<file path="config.mk">
export PLATFORM = asap7
export DESIGN_NAME = irq_dispatch
export DESIGN_NICKNAME = d
export VERILOG_FILES = /design/src/rtl/irq_dispatch.sv
export SDC_FILE = /design/constraint.sdc
export NUM_CORES = 1
export LEC_CHECK = 0
export ABC_CLOCK_PERIOD_IN_PS = 353
export BUFFER_PORTS_ARGS = -buffer_cell BUFx2_ASAP7_75t_R
export CAP_MARGIN = 20
export CELL_PAD_IN_SITES_DETAIL_PLACEMENT = 1
export CELL_PAD_IN_SITES_GLOBAL_PLACEMENT = 1
export CORE_MARGIN = 1
export CORE_UTILIZATION = 39
export CORNER = TC
export CTS_CLUSTER_DIAMETER = 20
export DETAILED_ROUTE_END_ITERATION = 8
export PLACE_DENSITY = 0.85
export SYNTH_ARGS = -nofsm -noshare
export SYNTH_HDL_FRONTEND = slang
export SYNTH_SLANG_ARGS = --single-unit
</file>
<file path="constraint.sdc">
# times in ps, capacitances in fF
create_clock -name CLK -period 353 [get_ports CLK]
set_input_delay 35.3 -clock CLK [delete_from_list [all_inputs] [get_ports CLK]]
set_output_delay 35.3 -clock CLK [all_outputs]
set_load 3 [all_outputs]
</file>
<file path="src/rtl/irq_dispatch.sv">
`default_nettype none
// ============================================================================
// Module   : irq_dispatch
// Brief    : SM83 interrupt dispatch sequencer (IME control, 5 M-cycle entry).
//            Optional macro IRQ_DISPATCH_CANCEL_EN moves winner selection to
//            the end of the high-byte push (late cancel / re-prioritise).
// Revision : 1.0
// ============================================================================
module irq_dispatch #(
    parameter int         MCYC     = 4,
    parameter logic [7:0] VEC_BASE = 8'h40
) (
    input  logic       CLK,
    input  logic       nRES,
    input  logic [7:0] CPU_IRQ_TRIG,
    input  logic [7:0] IE,
    input  logic       EI_EXEC,
    input  logic       DI_EXEC,
    input  logic       RETI_EXEC,
    input  logic       INSTR_END,
    input  logic       DISP_GO,
    output logic       DISP_REQ,
    output logic       BUSY,
    output logic       STK_WR_H,
    output logic       STK_WR_L,
    output logic       PC_LOAD,
    output logic [7:0] VEC,
    output logic [7:0] CPU_IRQ_ACK,
    output logic       IME,
    output logic       HALT_WAKE
);

    localparam int             TCW       = (MCYC > 2) ? $clog2(MCYC) : 1;
    localparam logic [TCW-1:0] c_tc_last = TCW'(MCYC - 1);

    typedef enum logic [2:0] {
        S_IDLE   = 3'd0,
        S_W1     = 3'd1,
        S_W2     = 3'd2,
        S_PUSH_H = 3'd3,
        S_PUSH_L = 3'd4,
        S_JUMP   = 3'd5
    } state_t;

    state_t         r_state;
    state_t         w_state_nxt;
    logic [TCW-1:0] r_tc;
    logic           r_ime;
    logic           r_ei_pend;
    logic           r_ei_armed;
    logic [7:0]     r_vec;
    logic [7:0]     r_ack;

    logic [7:0]     w_pend;
    logic [7:0]     w_win_onehot;
    logic [7:0]     w_win_vec;
    logic [2:0]     w_win_idx;
    logic           w_idle;
    logic           w_mc_end;
    logic           w_enter;
    logic           w_stk_wr_h;
    logic           w_stk_wr_l;
    logic           w_pc_load;

    assign w_pend       = CPU_IRQ_TRIG & IE;
    // Two's-complement trick isolates the lowest set bit (highest priority).
    assign w_win_onehot = w_pend & (~w_pend + 8'd1);

    always_comb begin
        w_win_idx = 3'd0;
        for (int i = 7; i >= 0; i--) begin
            if (w_pend[i]) begin
                w_win_idx = 3'(i);
            end
        end
    end

    assign w_win_vec = VEC_BASE + {2'b00, w_win_idx, 3'b000};
    assign w_idle    = (r_state == S_IDLE);
    assign w_mc_end  = (r_tc == c_tc_last);
    assign w_enter   = w_idle & DISP_GO & r_ime & (|w_pend);

    always_ff @(posedge CLK or negedge nRES) begin
        if (!nRES) begin
            r_state <= S_IDLE;
            r_tc    <= '0;
        end else begin
            r_state <= w_state_nxt;
            if (w_idle || w_mc_end) begin
                r_tc <= '0;
            end else begin
                r_tc <= r_tc + 1'b1;
            end
        end
    end

    always_comb begin
        w_state_nxt = r_state;
        w_stk_wr_h  = 1'b0;
        w_stk_wr_l  = 1'b0;
        w_pc_load   = 1'b0;
        case (r_state)
            S_IDLE:   if (w_enter)  w_state_nxt = S_W1;
            S_W1:     if (w_mc_end) w_state_nxt = S_W2;
            S_W2:     if (w_mc_end) w_state_nxt = S_PUSH_H;
            S_PUSH_H: begin
                w_stk_wr_h = w_mc_end;
                if (w_mc_end) w_state_nxt = S_PUSH_L;
            end
            S_PUSH_L: begin
                w_stk_wr_l = w_mc_end;
                if (w_mc_end) w_state_nxt = S_JUMP;
            end
            S_JUMP: begin
                w_pc_load = w_mc_end;
                if (w_mc_end) w_state_nxt = S_IDLE;
            end
            default:  w_state_nxt = S_IDLE;
        endcase
    end

    // Winner selection: ACK and VEC are captured on the same edge.
    always_ff @(posedge CLK or negedge nRES) begin
        if (!nRES) begin
            r_vec <= 8'h00;
            r_ack <= 8'h00;
        end else begin
            r_ack <= 8'h00;
`ifdef IRQ_DISPATCH_CANCEL_EN
            if (r_state == S_PUSH_H && w_mc_end) begin
                r_ack <= w_win_onehot;
                r_vec <= (|w_pend) ? w_win_vec : 8'h00;
            end
`else
            if (w_enter) begin
                r_ack <= w_win_onehot;
                r_vec <= w_win_vec;
            end
`endif
        end
    end

    // EI takes effect at the end of the instruction following EI: pend -> armed -> IME.
    always_ff @(posedge CLK or negedge nRES) begin
        if (!nRES) begin
            r_ime      <= 1'b0;
            r_ei_pend  <= 1'b0;
            r_ei_armed <= 1'b0;
        end else if (w_enter) begin
            r_ime      <= 1'b0;
            r_ei_pend  <= 1'b0;
            r_ei_armed <= 1'b0;
        end else if (w_idle) begin
            if (DI_EXEC) begin
                r_ime      <= 1'b0;
                r_ei_pend  <= 1'b0;
                r_ei_armed <= 1'b0;
            end else begin
                if (RETI_EXEC) begin
                    r_ime <= 1'b1;
                end
                if (INSTR_END && r_ei_armed) begin
                    r_ime      <= 1'b1;
                    r_ei_armed <= 1'b0;
                    r_ei_pend  <= 1'b0;
                end else if (INSTR_END && (r_ei_pend || EI_EXEC)) begin
                    r_ei_armed <= 1'b1;
                    r_ei_pend  <= 1'b0;
                end else if (EI_EXEC) begin
                    r_ei_pend <= 1'b1;
                end
            end
        end
    end

    assign DISP_REQ    = r_ime & (|w_pend) & w_idle;
    assign BUSY        = ~w_idle;
    assign STK_WR_H    = w_stk_wr_h;
    assign STK_WR_L    = w_stk_wr_l;
    assign PC_LOAD     = w_pc_load;
    assign VEC         = r_vec;
    assign CPU_IRQ_ACK = r_ack;
    assign IME         = r_ime;
    assign HALT_WAKE   = |w_pend;

endmodule
`default_nettype wire
</file>
==> results of run 1 <==
## cells by family (layout without fill, tap and decap cells)
group | Yosys count | in the layout | share of synthesized area, %
XOR/XNOR | 2 | 2 | 1.92
flip-flops | 20 | 20 | 45.3
AND/OR/NAND/NOR | 38 | 38 | 21.8
AO/OA/AOI/OAI | 28 | 28 | 19.4
other | 2 | 24 | 0.523
buffers and inverters | 32 | 80 | 11.1
## power by group
| part | total (W) | internal, W | leakage, nW | switching (W) |
|---|---|---|---|---|
| Clock | 0.0000318 | 0.0000100 | 0.281 | 0.0000217 |
| Combinational | 0.000136 | 0.0000661 | 11.3 | 0.0000698 |
| Sequential | 0.000102 | 0.0000821 | 3.18 | 0.0000195 |
## repair_timing
| action | in CTS | in global routing |
|---|---|---|
| setup endpoints to repair | 0 | 0 |
| hold buffers | 10 | 1 |
| hold endpoints to repair | 25 | 1 |
| gates resized for setup | 0 | 0 |
## cell type report
class,instances,area [um2]
tap,46,1.34
timing repair buffer,52,3.79
clock buffer,3,0.219
fill,317,17.9
tie,24,1.05
multi-input combinational,68,7.20
inverter,24,1.11
clock inverter,1,0.0729
sequential,20,7.58
## stage by stage
step	cells	area, um2	utilization, %
finish	238	22.4	55.6
global placement	223	21.3	52.9
global route	238	22.4	55.6
floorplan	144	17.7	-
detailed placement	223	21.3	52.9
CTS	237	22.3	55.4
## per-layer routing
metal | vias to the layer above | share of wire [%]
M3 | 83 | 50
M5 | 0 | 7.2
M2 | 705 | 34
M7 | - | 0
M1 | 516 | -
M6 | 0 | 0
M4 | 33 | 8.3
## Yosys cell counts (all sizes together), types with 2 or more instances
master	n	area, um2
NOR2	9	0.846
OR3	2	0.175
DFFASRHQN	20	7.58
AO22	5	0.656
OA21	3	0.306
AO32	2	0.233
AO21	8	0.700
BUF	8	0.744
OAI21	2	0.233
INV	24	1.11
AND3	6	0.642
OR4	2	0.204
AND2	7	0.612
AND4	4	0.423
OA211	3	0.350
NAND2	7	0.612
## worst min-delay path by stage
stage | to | from | slack [ps] | cells past startpoint
2_1_floorplan | CPU_IRQ_ACK[0] | nRES | 14 | 0
3_3_place_gp | CPU_IRQ_ACK[6] | nRES | 50 | 1
3_5_place_dp | CPU_IRQ_ACK[6] | nRES | 50 | 1
4_1_cts | CPU_IRQ_ACK[1] | IE[1] | 0.1 | 2
5_1_grt | CPU_IRQ_ACK[6] | nRES | 4 | 2
6_report | CPU_IRQ_ACK[6] | nRES | 5 | 2
## state kept, by name (all words and copies together), names as in the netlist
signal	flops
CPU_IRQ_ACK	8
IME	1
VEC	4
r_ei_armed	1
r_ei_pend	1
r_state	3
r_tc	2
==> flow_results.org, run 1 <==
** Run status
- The flow ran to the end, and the final reports show no timing, DRC or antenna violations.

** Global routing
- After global routing, the most crowded layer is M2.
- Global-route M3 utilization :: 13.1%
- Global routing consumed, on the M2 layer, 13.1% of the routing resources.
- Largest net degree at the start of global routing :: 21
- GRT overflow :: 0
- The via count of the first global-routing pass was 1317.
- Overall global routing resource usage :: 6.52%
- Wire length of the first global-routing pass :: 579 um
- M4 track utilization from global routing :: 2.13%

** Timing
- The clock period could shrink to 300 ps.
- Setup WS post-layout :: 53.4 ps
- Setup total negative slack on the finished layout was measured at 0 ps.
- In the finished design, the share of the clock period the worst path needs comes to 84.9%.
- Between clock sinks in the finished design, the worst skew comes to 4.29 ps.
- Hold is met by 4.94 ps.
- The count of endpoints failing hold in the final timing report is 0.
- Static timing analysis puts the maximum clock frequency at 3340 MHz.
- Final-report setup violation count :: 0
- For the pin with the worst max-slew slack, the measured transition is 85.8 ps.
- The max-slew violation total from the final report was 0.
- Headroom to the max-slew limit :: 73.2%
- Setup repair after global routing missed its margin :: false

** Die
- Starting utilization of the core area :: 41.6%
- The floorplan step defined a core boundary enclosing 40.2 um2.
- The initialized floorplan defines 23 standard-cell rows.
- The die covers 73.1 um2.
- Horizontal die dimension :: 8.55 um
- Count of pins on the block boundary :: 46
- DIE HEIGHT :: 8.55 um

** Clock network
- TritonCTS built the clock tree.
- Clock buffers created by TritonCTS :: 3
- Clk Latency, worst-skew pair :: 47 ps
- In this run the number of H-tree levels came out at 1.
- Clock-pin slew was measured on the worst setup and hold paths at 38 ps.
- In this run the clock root is driven by a BUFx2_ASAP7_75t_R.
- Clock sink total :: 20
- Number of setup buffers added after CTS :: 0
- The clock passes through at most 2 buffers.

** Layout
- Relative to the synthesized area, the layout overhead comes to 33.7%.
- Ant. Diodes :: 0
- In the final design database the tool counted 216 nets.
- Most common cell after layout, fill and taps aside :: BUFx2_ASAP7_75t_R
- Cells with a size suffix above 1 make up 40.1% of the layout.
- Commonest cells after routing, fill and taps aside :: BUFx2_ASAP7_75t_R (55), INVx1_ASAP7_75t_R (23), DFFASRHQNx1_ASAP7_75t_R (20), TIEHIx1_ASAP7_75t_R (20)

** Critical path
- The worst setup path is launched from a flip-flop.
- Along the worst path, the maximum fanout reaches 8.
- Setup slack on the worst reg-to-reg path comes out at 53 ps.
- STA puts the critical path data required time at 386 ps.
- On the critical path the largest part of the delay comes from simple AND/OR/NAND/NOR gates.
- The worst register-to-register path begins at r_state[1].
- Following the worst setup path forward leads to its endpoint at CPU_IRQ_ACK[7].
- Maximum cell stage delay along the critical path :: 90 ps
- The number of cells on the worst reg-to-reg path is 6.
- STA classifies the critical path endpoint as a flip-flop.
- Slowest stage cell on the critical path :: DFFASRHQNx1_ASAP7_75t_R
- The critical path runs through a total of 6 cells.
- Worst setup path startpoint :: r_state[1]
- Capture point of the worst reg-to-reg path :: CPU_IRQ_ACK[7]
- Count of buffer and inverter cells on the critical path :: 2
- Ordered list of cells on the worst path :: AND3x4, INVx5, OR5x2, NOR2x2, AND4x2, BUFx2
- The critical path in this run is classified as flip-flop to flip-flop.
- Data arrival time of the critical path :: 333 ps

** Route
- In the routed design, unresolved DRC markers number 0.
- The first detailed-routing pass ran for 2 iterations.
- DRT M2 WL :: 124 um
- Post-DRT Antenna Nets :: 0
- Summed over all nets, wire length on M3 after detailed routing comes to 181 um.
- Avg Vias per Cell :: 5.62
- After detailed routing, the average wire length per cell comes to 1.53 um.
- Vias :: 1337
- Summed over all layers, the routed wires come to 363 um.
- M4 WL :: 30 um
- In this run, the number of DRC markers left after iteration 0 of detailed routing was 4.

** Power
- Leak pwr :: 14.7 nW
- After layout, the design draws a total of 0.000269 W.
- Worst IR drop on VDD :: 3620 uV
- Dividing total power by cell area gives a power density of 12000 nW/um2.

** Synthesis
- Number of instances in the synthesized netlist :: 122
- Library cells used by synthesis :: 32
- Of the synthesized area, sequential elements account for 45.3%.
- Each instance of the synthesized netlist takes up on average 0.137 um2.
- The synthesized netlist occupies a cell area of 16.7 um2.
- Proportion of register bits with asynchronous set or reset after synthesis :: 100%
- In this run, synthesis produced a sequential element count of 20.
- Count of yosys warnings during synthesis :: 1
- For this run, the leading register cell type out of synthesis is DFFASRHQNx1_ASAP7_75t_R.

** Placement
- The HPWL after detailed placement is 293 um.
- Prior to clock tree synthesis, the placed netlist has a worst setup slack of 75.1 ps.
- Gpl congestion :: 0.505
- Quantity of I/O buffers inserted on ports :: 41

** Hold path
- Kind of path behind the tightest hold check :: primary input to asynchronous set/reset pin

** Run
- Number of max-cap violations :: 0
No activity file was read; power rests on OpenSTA's default activity.
==> run 2: changes to the inputs <==
--- a/config.mk
+++ b/config.mk
@@ -5,7 +5,7 @@
 export SDC_FILE = /design/constraint.sdc
 export NUM_CORES = 1
 export LEC_CHECK = 0
-export ABC_CLOCK_PERIOD_IN_PS = 353
+export ABC_CLOCK_PERIOD_IN_PS = 300
 export BUFFER_PORTS_ARGS = -buffer_cell BUFx2_ASAP7_75t_R
 export CAP_MARGIN = 20
 export CELL_PAD_IN_SITES_DETAIL_PLACEMENT = 1
==> constraint.sdc (replaced) <==
# times in ps, capacitances in fF
create_clock -name CLK -period 300 [get_ports CLK]
set_input_delay 30 -clock CLK [delete_from_list [all_inputs] [get_ports CLK]]
set_output_delay 30 -clock CLK [all_outputs]
set_load 3 [all_outputs]
==> flow_results.org, run 2 (same netlist as run 1, synthesis figures left out) <==
** Die
- The row count was 23 (unchanged).
- The die width was 8.55 um (unchanged).
- The overall die height came to 8.55 um (unchanged).
- Total core area :: 40.2 um2 (unchanged)
- The count of pins on the block boundary was 46 (unchanged).
- The total die area was 73.1 um2 (unchanged).
- Starting utilization of the core area :: 41.6% (unchanged)

** Timing
- Fin. Hold Viols :: 0 (unchanged)
- Sum of negative setup slack :: 0 ps (unchanged)
- Setup WS post-layout :: 16.3 ps (-37.1 ps)
- Final-report setup violation count :: 0 (unchanged)
- Clock skew after layout :: 3.18 ps (-1.11 ps)
- Final max-slew violation count :: 0 (unchanged)
- Highest clock rate :: 3520 MHz (+5.6%)
- Setup repair after global routing missed its margin :: false
- Slew at the pin closest to its max-slew limit :: 88.5 ps (+2.69 ps)
- Headroom to the max-slew limit :: 72.3% (-0.84 points)
- The minimum clock period came to 284 ps (-15.9 ps).
- The worst hold slack after final layout was 3.74 ps (-1.20 ps).
- Post-route clock period utilization :: 94.6% (+9.7 points)

** Clock network
- The number of setup buffers added after CTS is 0 (unchanged).
- The tree is rooted in a BUFx2_ASAP7_75t_R.
- The clock latency on the worst-skew pair is 46 ps (about the same).
- Clock buffers created by TritonCTS :: 3 (unchanged)
- Count of H-tree levels built during CTS :: 1 (unchanged)
- The clock transition at the register clock pins on the worst setup and hold paths after CTS came to 33 ps (-5 ps).
- TritonCTS clock tree :: done
- The sink count of the clock tree was 20 (unchanged).
- The worst-case clock buffer depth came to 2 (unchanged).

** Route
- Routed len/inst :: 1.53 um (+0.13%)
- Aggregate routed wire length :: 365 um (+0.55%)
- DRT M2 WL :: 119 um (-4.0%)
- The DRC violation count after routing is 0 (unchanged).
- Post-DRT Antenna Nets :: 0 (unchanged)
- M3 layer wire length in the routed design :: 183 um (+1.1%)
- The amount of wire on M4 after detailed routing was 28 um (-6.7%).
- Avg Vias per Cell :: 5.56 (-1.0%)
- The total iterations of the first detailed-routing run came to 2 (unchanged).
- The initial detailed-routing violation count was 23 (+19).
- Vias :: 1329 (-0.60%)

** Critical path
- Kind of cell adding the most delay to the critical path :: simple AND/OR/NAND/NOR gates
- Maximum cell stage delay along the critical path :: 78 ps (-12 ps)
- The worst setup path is captured at a flip-flop.
- The arrival time at the worst endpoint was 315 ps (-18 ps).
- In this run the critical register-to-register path is captured at CPU_IRQ_ACK[7].
- Kind of critical path :: flip-flop to flip-flop
- The signal on the critical path passes through AND3x4, INVx5, OR5x2, NOR2x2, AND4x2, BUFx2.
- The slowest stage of the critical path belongs to the cell DFFASRHQNx1_ASAP7_75t_R.
- Worst r2r src :: r_state[0]
- STA classifies the critical path startpoint as a flip-flop.
- The highest fanout seen on the critical path is 8 (unchanged).
- Length in cells of the worst reg-to-reg path :: 6 (unchanged)
- Count of buffer and inverter cells on the critical path :: 2 (unchanged)
- Data required time of the worst path :: 331 ps (-55 ps)
- Reg2Reg Setup Slack :: 16 ps (-37 ps)

** Layout
- The footprint of the multi-input gates came to 7.20 um2 (unchanged).
- The flip-flop count of the largest register after layout is 8 (unchanged).
- Leaving out fill and tap cells, the most frequent cell in the layout is BUFx2_ASAP7_75t_R.
- Final std cells w/o fill :: 239 (+0.42%)
- Share of final-layout standard cells stronger than drive strength 1 :: 40.4% (+0.31 points)
- Ant. Diodes :: 0 (unchanged)
- Leaving out fill and tap cells, the most frequent cells in the layout are BUFx2_ASAP7_75t_R (55), INVx1_ASAP7_75t_R (23), DFFASRHQNx1_ASAP7_75t_R (20), TIEHIx1_ASAP7_75t_R (20).
- The area occupied by registers is 7.58 um2 (unchanged).
- From synthesis to final layout, the design area changed by 34.4%.
- The number of fill cells in the layout was 318 (+0.32%).
- The post-layout instance area was 22.5 um2 (+0.46%).
- The number of nets in the final layout was 218 (+0.93%).

** Placement
- Quantity of I/O buffers inserted on ports :: 41 (unchanged)
- The last weighted congestion value of the routability-driven placer came to 0.503 (-0.34%).
- The post-placement setup slack came to 35.8 ps (-39.2 ps).
- Cell total after placement :: 225 (+0.90%)
- The HPWL reported at the end of detailed placement was 302 um (+2.9%).
- The cell area after placement came to 21.4 um2 (+0.82%).

** Power
- The total power per unit cell area was 14100 nW/um2 (+17%).
- The worst supply voltage drop on vdd is 4980 uV (+38%).
- Leak pwr :: 15.0 nW (+1.9%)

** Run
- The count of maximum capacitance violations came to 0 (unchanged).

** Hold path
- Kind of path behind the tightest hold check :: primary input to asynchronous set/reset pin

** Run status
- Run status :: finished, final reports clean

** Global routing
- Largest net degree at the start of global routing :: 21 (unchanged)
- Overall global routing resource usage :: 6.67% (+0.16 points)
- GRT overflow :: 0 (unchanged)
- The global-route wire length before repair came to 592 um (+2.2%).
- Number of global-route vias before repair :: 1365 (+3.6%)
run 2: changes by cell type in the layout (fill, tap and decap cells not counted), sizes merged:
cell / delta
BUF: +2
INV: -1
run 2: per-stage QoR:
step / util, % / total power (W)
2_1_floorplan: - / 0.000251
3_3_place_gp: 53.3 / 0.000280
3_5_place_dp: 53.3 / 0.000284
4_1_cts: 55.8 / 0.000318
5_1_grt: 55.8 / 0.000328
6_report: 55.8 / 0.000316
run 2: worst register-to-register path, stage by stage, from the launching register on:
cell,delay [ps]
DFFASRHQNx1_ASAP7_75t_R,78
AND3x4_ASAP7_75t_R,40
INVx5_ASAP7_75t_R,11
OR5x2_ASAP7_75t_R,70
NOR2x2_ASAP7_75t_R,16
AND4x2_ASAP7_75t_R,36
BUFx2_ASAP7_75t_R,18
run 2: worst max path at each step:
stage	start	endpoint	slack (ps)	depth (start not counted)
2_1_floorplan	r_state[1]	CPU_IRQ_ACK[7]	40	6
5_1_grt	r_state[0]	CPU_IRQ_ACK[7]	9	6
3_3_place_gp	r_state[0]	CPU_IRQ_ACK[7]	43	5
4_1_cts	r_state[0]	CPU_IRQ_ACK[7]	16	6
3_5_place_dp	r_state[0]	CPU_IRQ_ACK[7]	36	5
6_report	r_state[0]	CPU_IRQ_ACK[7]	16	6
run 2: routing by layer:
| layer | share of wire (%) | vias up | global-route usage [%] |
|---|---|---|---|
| M2 | 33 | 712 | 12.1 |
| M4 | 7.7 | 34 | 1.95 |
| M6 | 0 | 0 | 0 |
| M5 | 9.0 | 0 | 4.59 |
| M7 | 0 | - | 0 |
| M1 | - | 519 | - |
| M3 | 50 | 64 | 14.2 |
run 2: where the power goes:
group | switching, W | internal (W)
clock network | 0.0000230 | 0.0000105
registers | 0.0000169 | 0.0000967
logic | 0.0000867 | 0.0000819
total | 0.000127 | 0.000189
run 2: cell type report:
class,count,share of cell area [%]
clock buffer,3,0.973
tie,24,4.67
timing repair buffer,54,17.7
inverter,24,4.93
sequential,20,33.7
multi-input combinational,68,32.1
tap,46,5.97
run 2: repair_timing:
item                                   CTS  global route
endpoints found under the hold margin   25             0
hold buffers                            11             0
setup endpoints to repair                0             0
resized for setup                        0             0
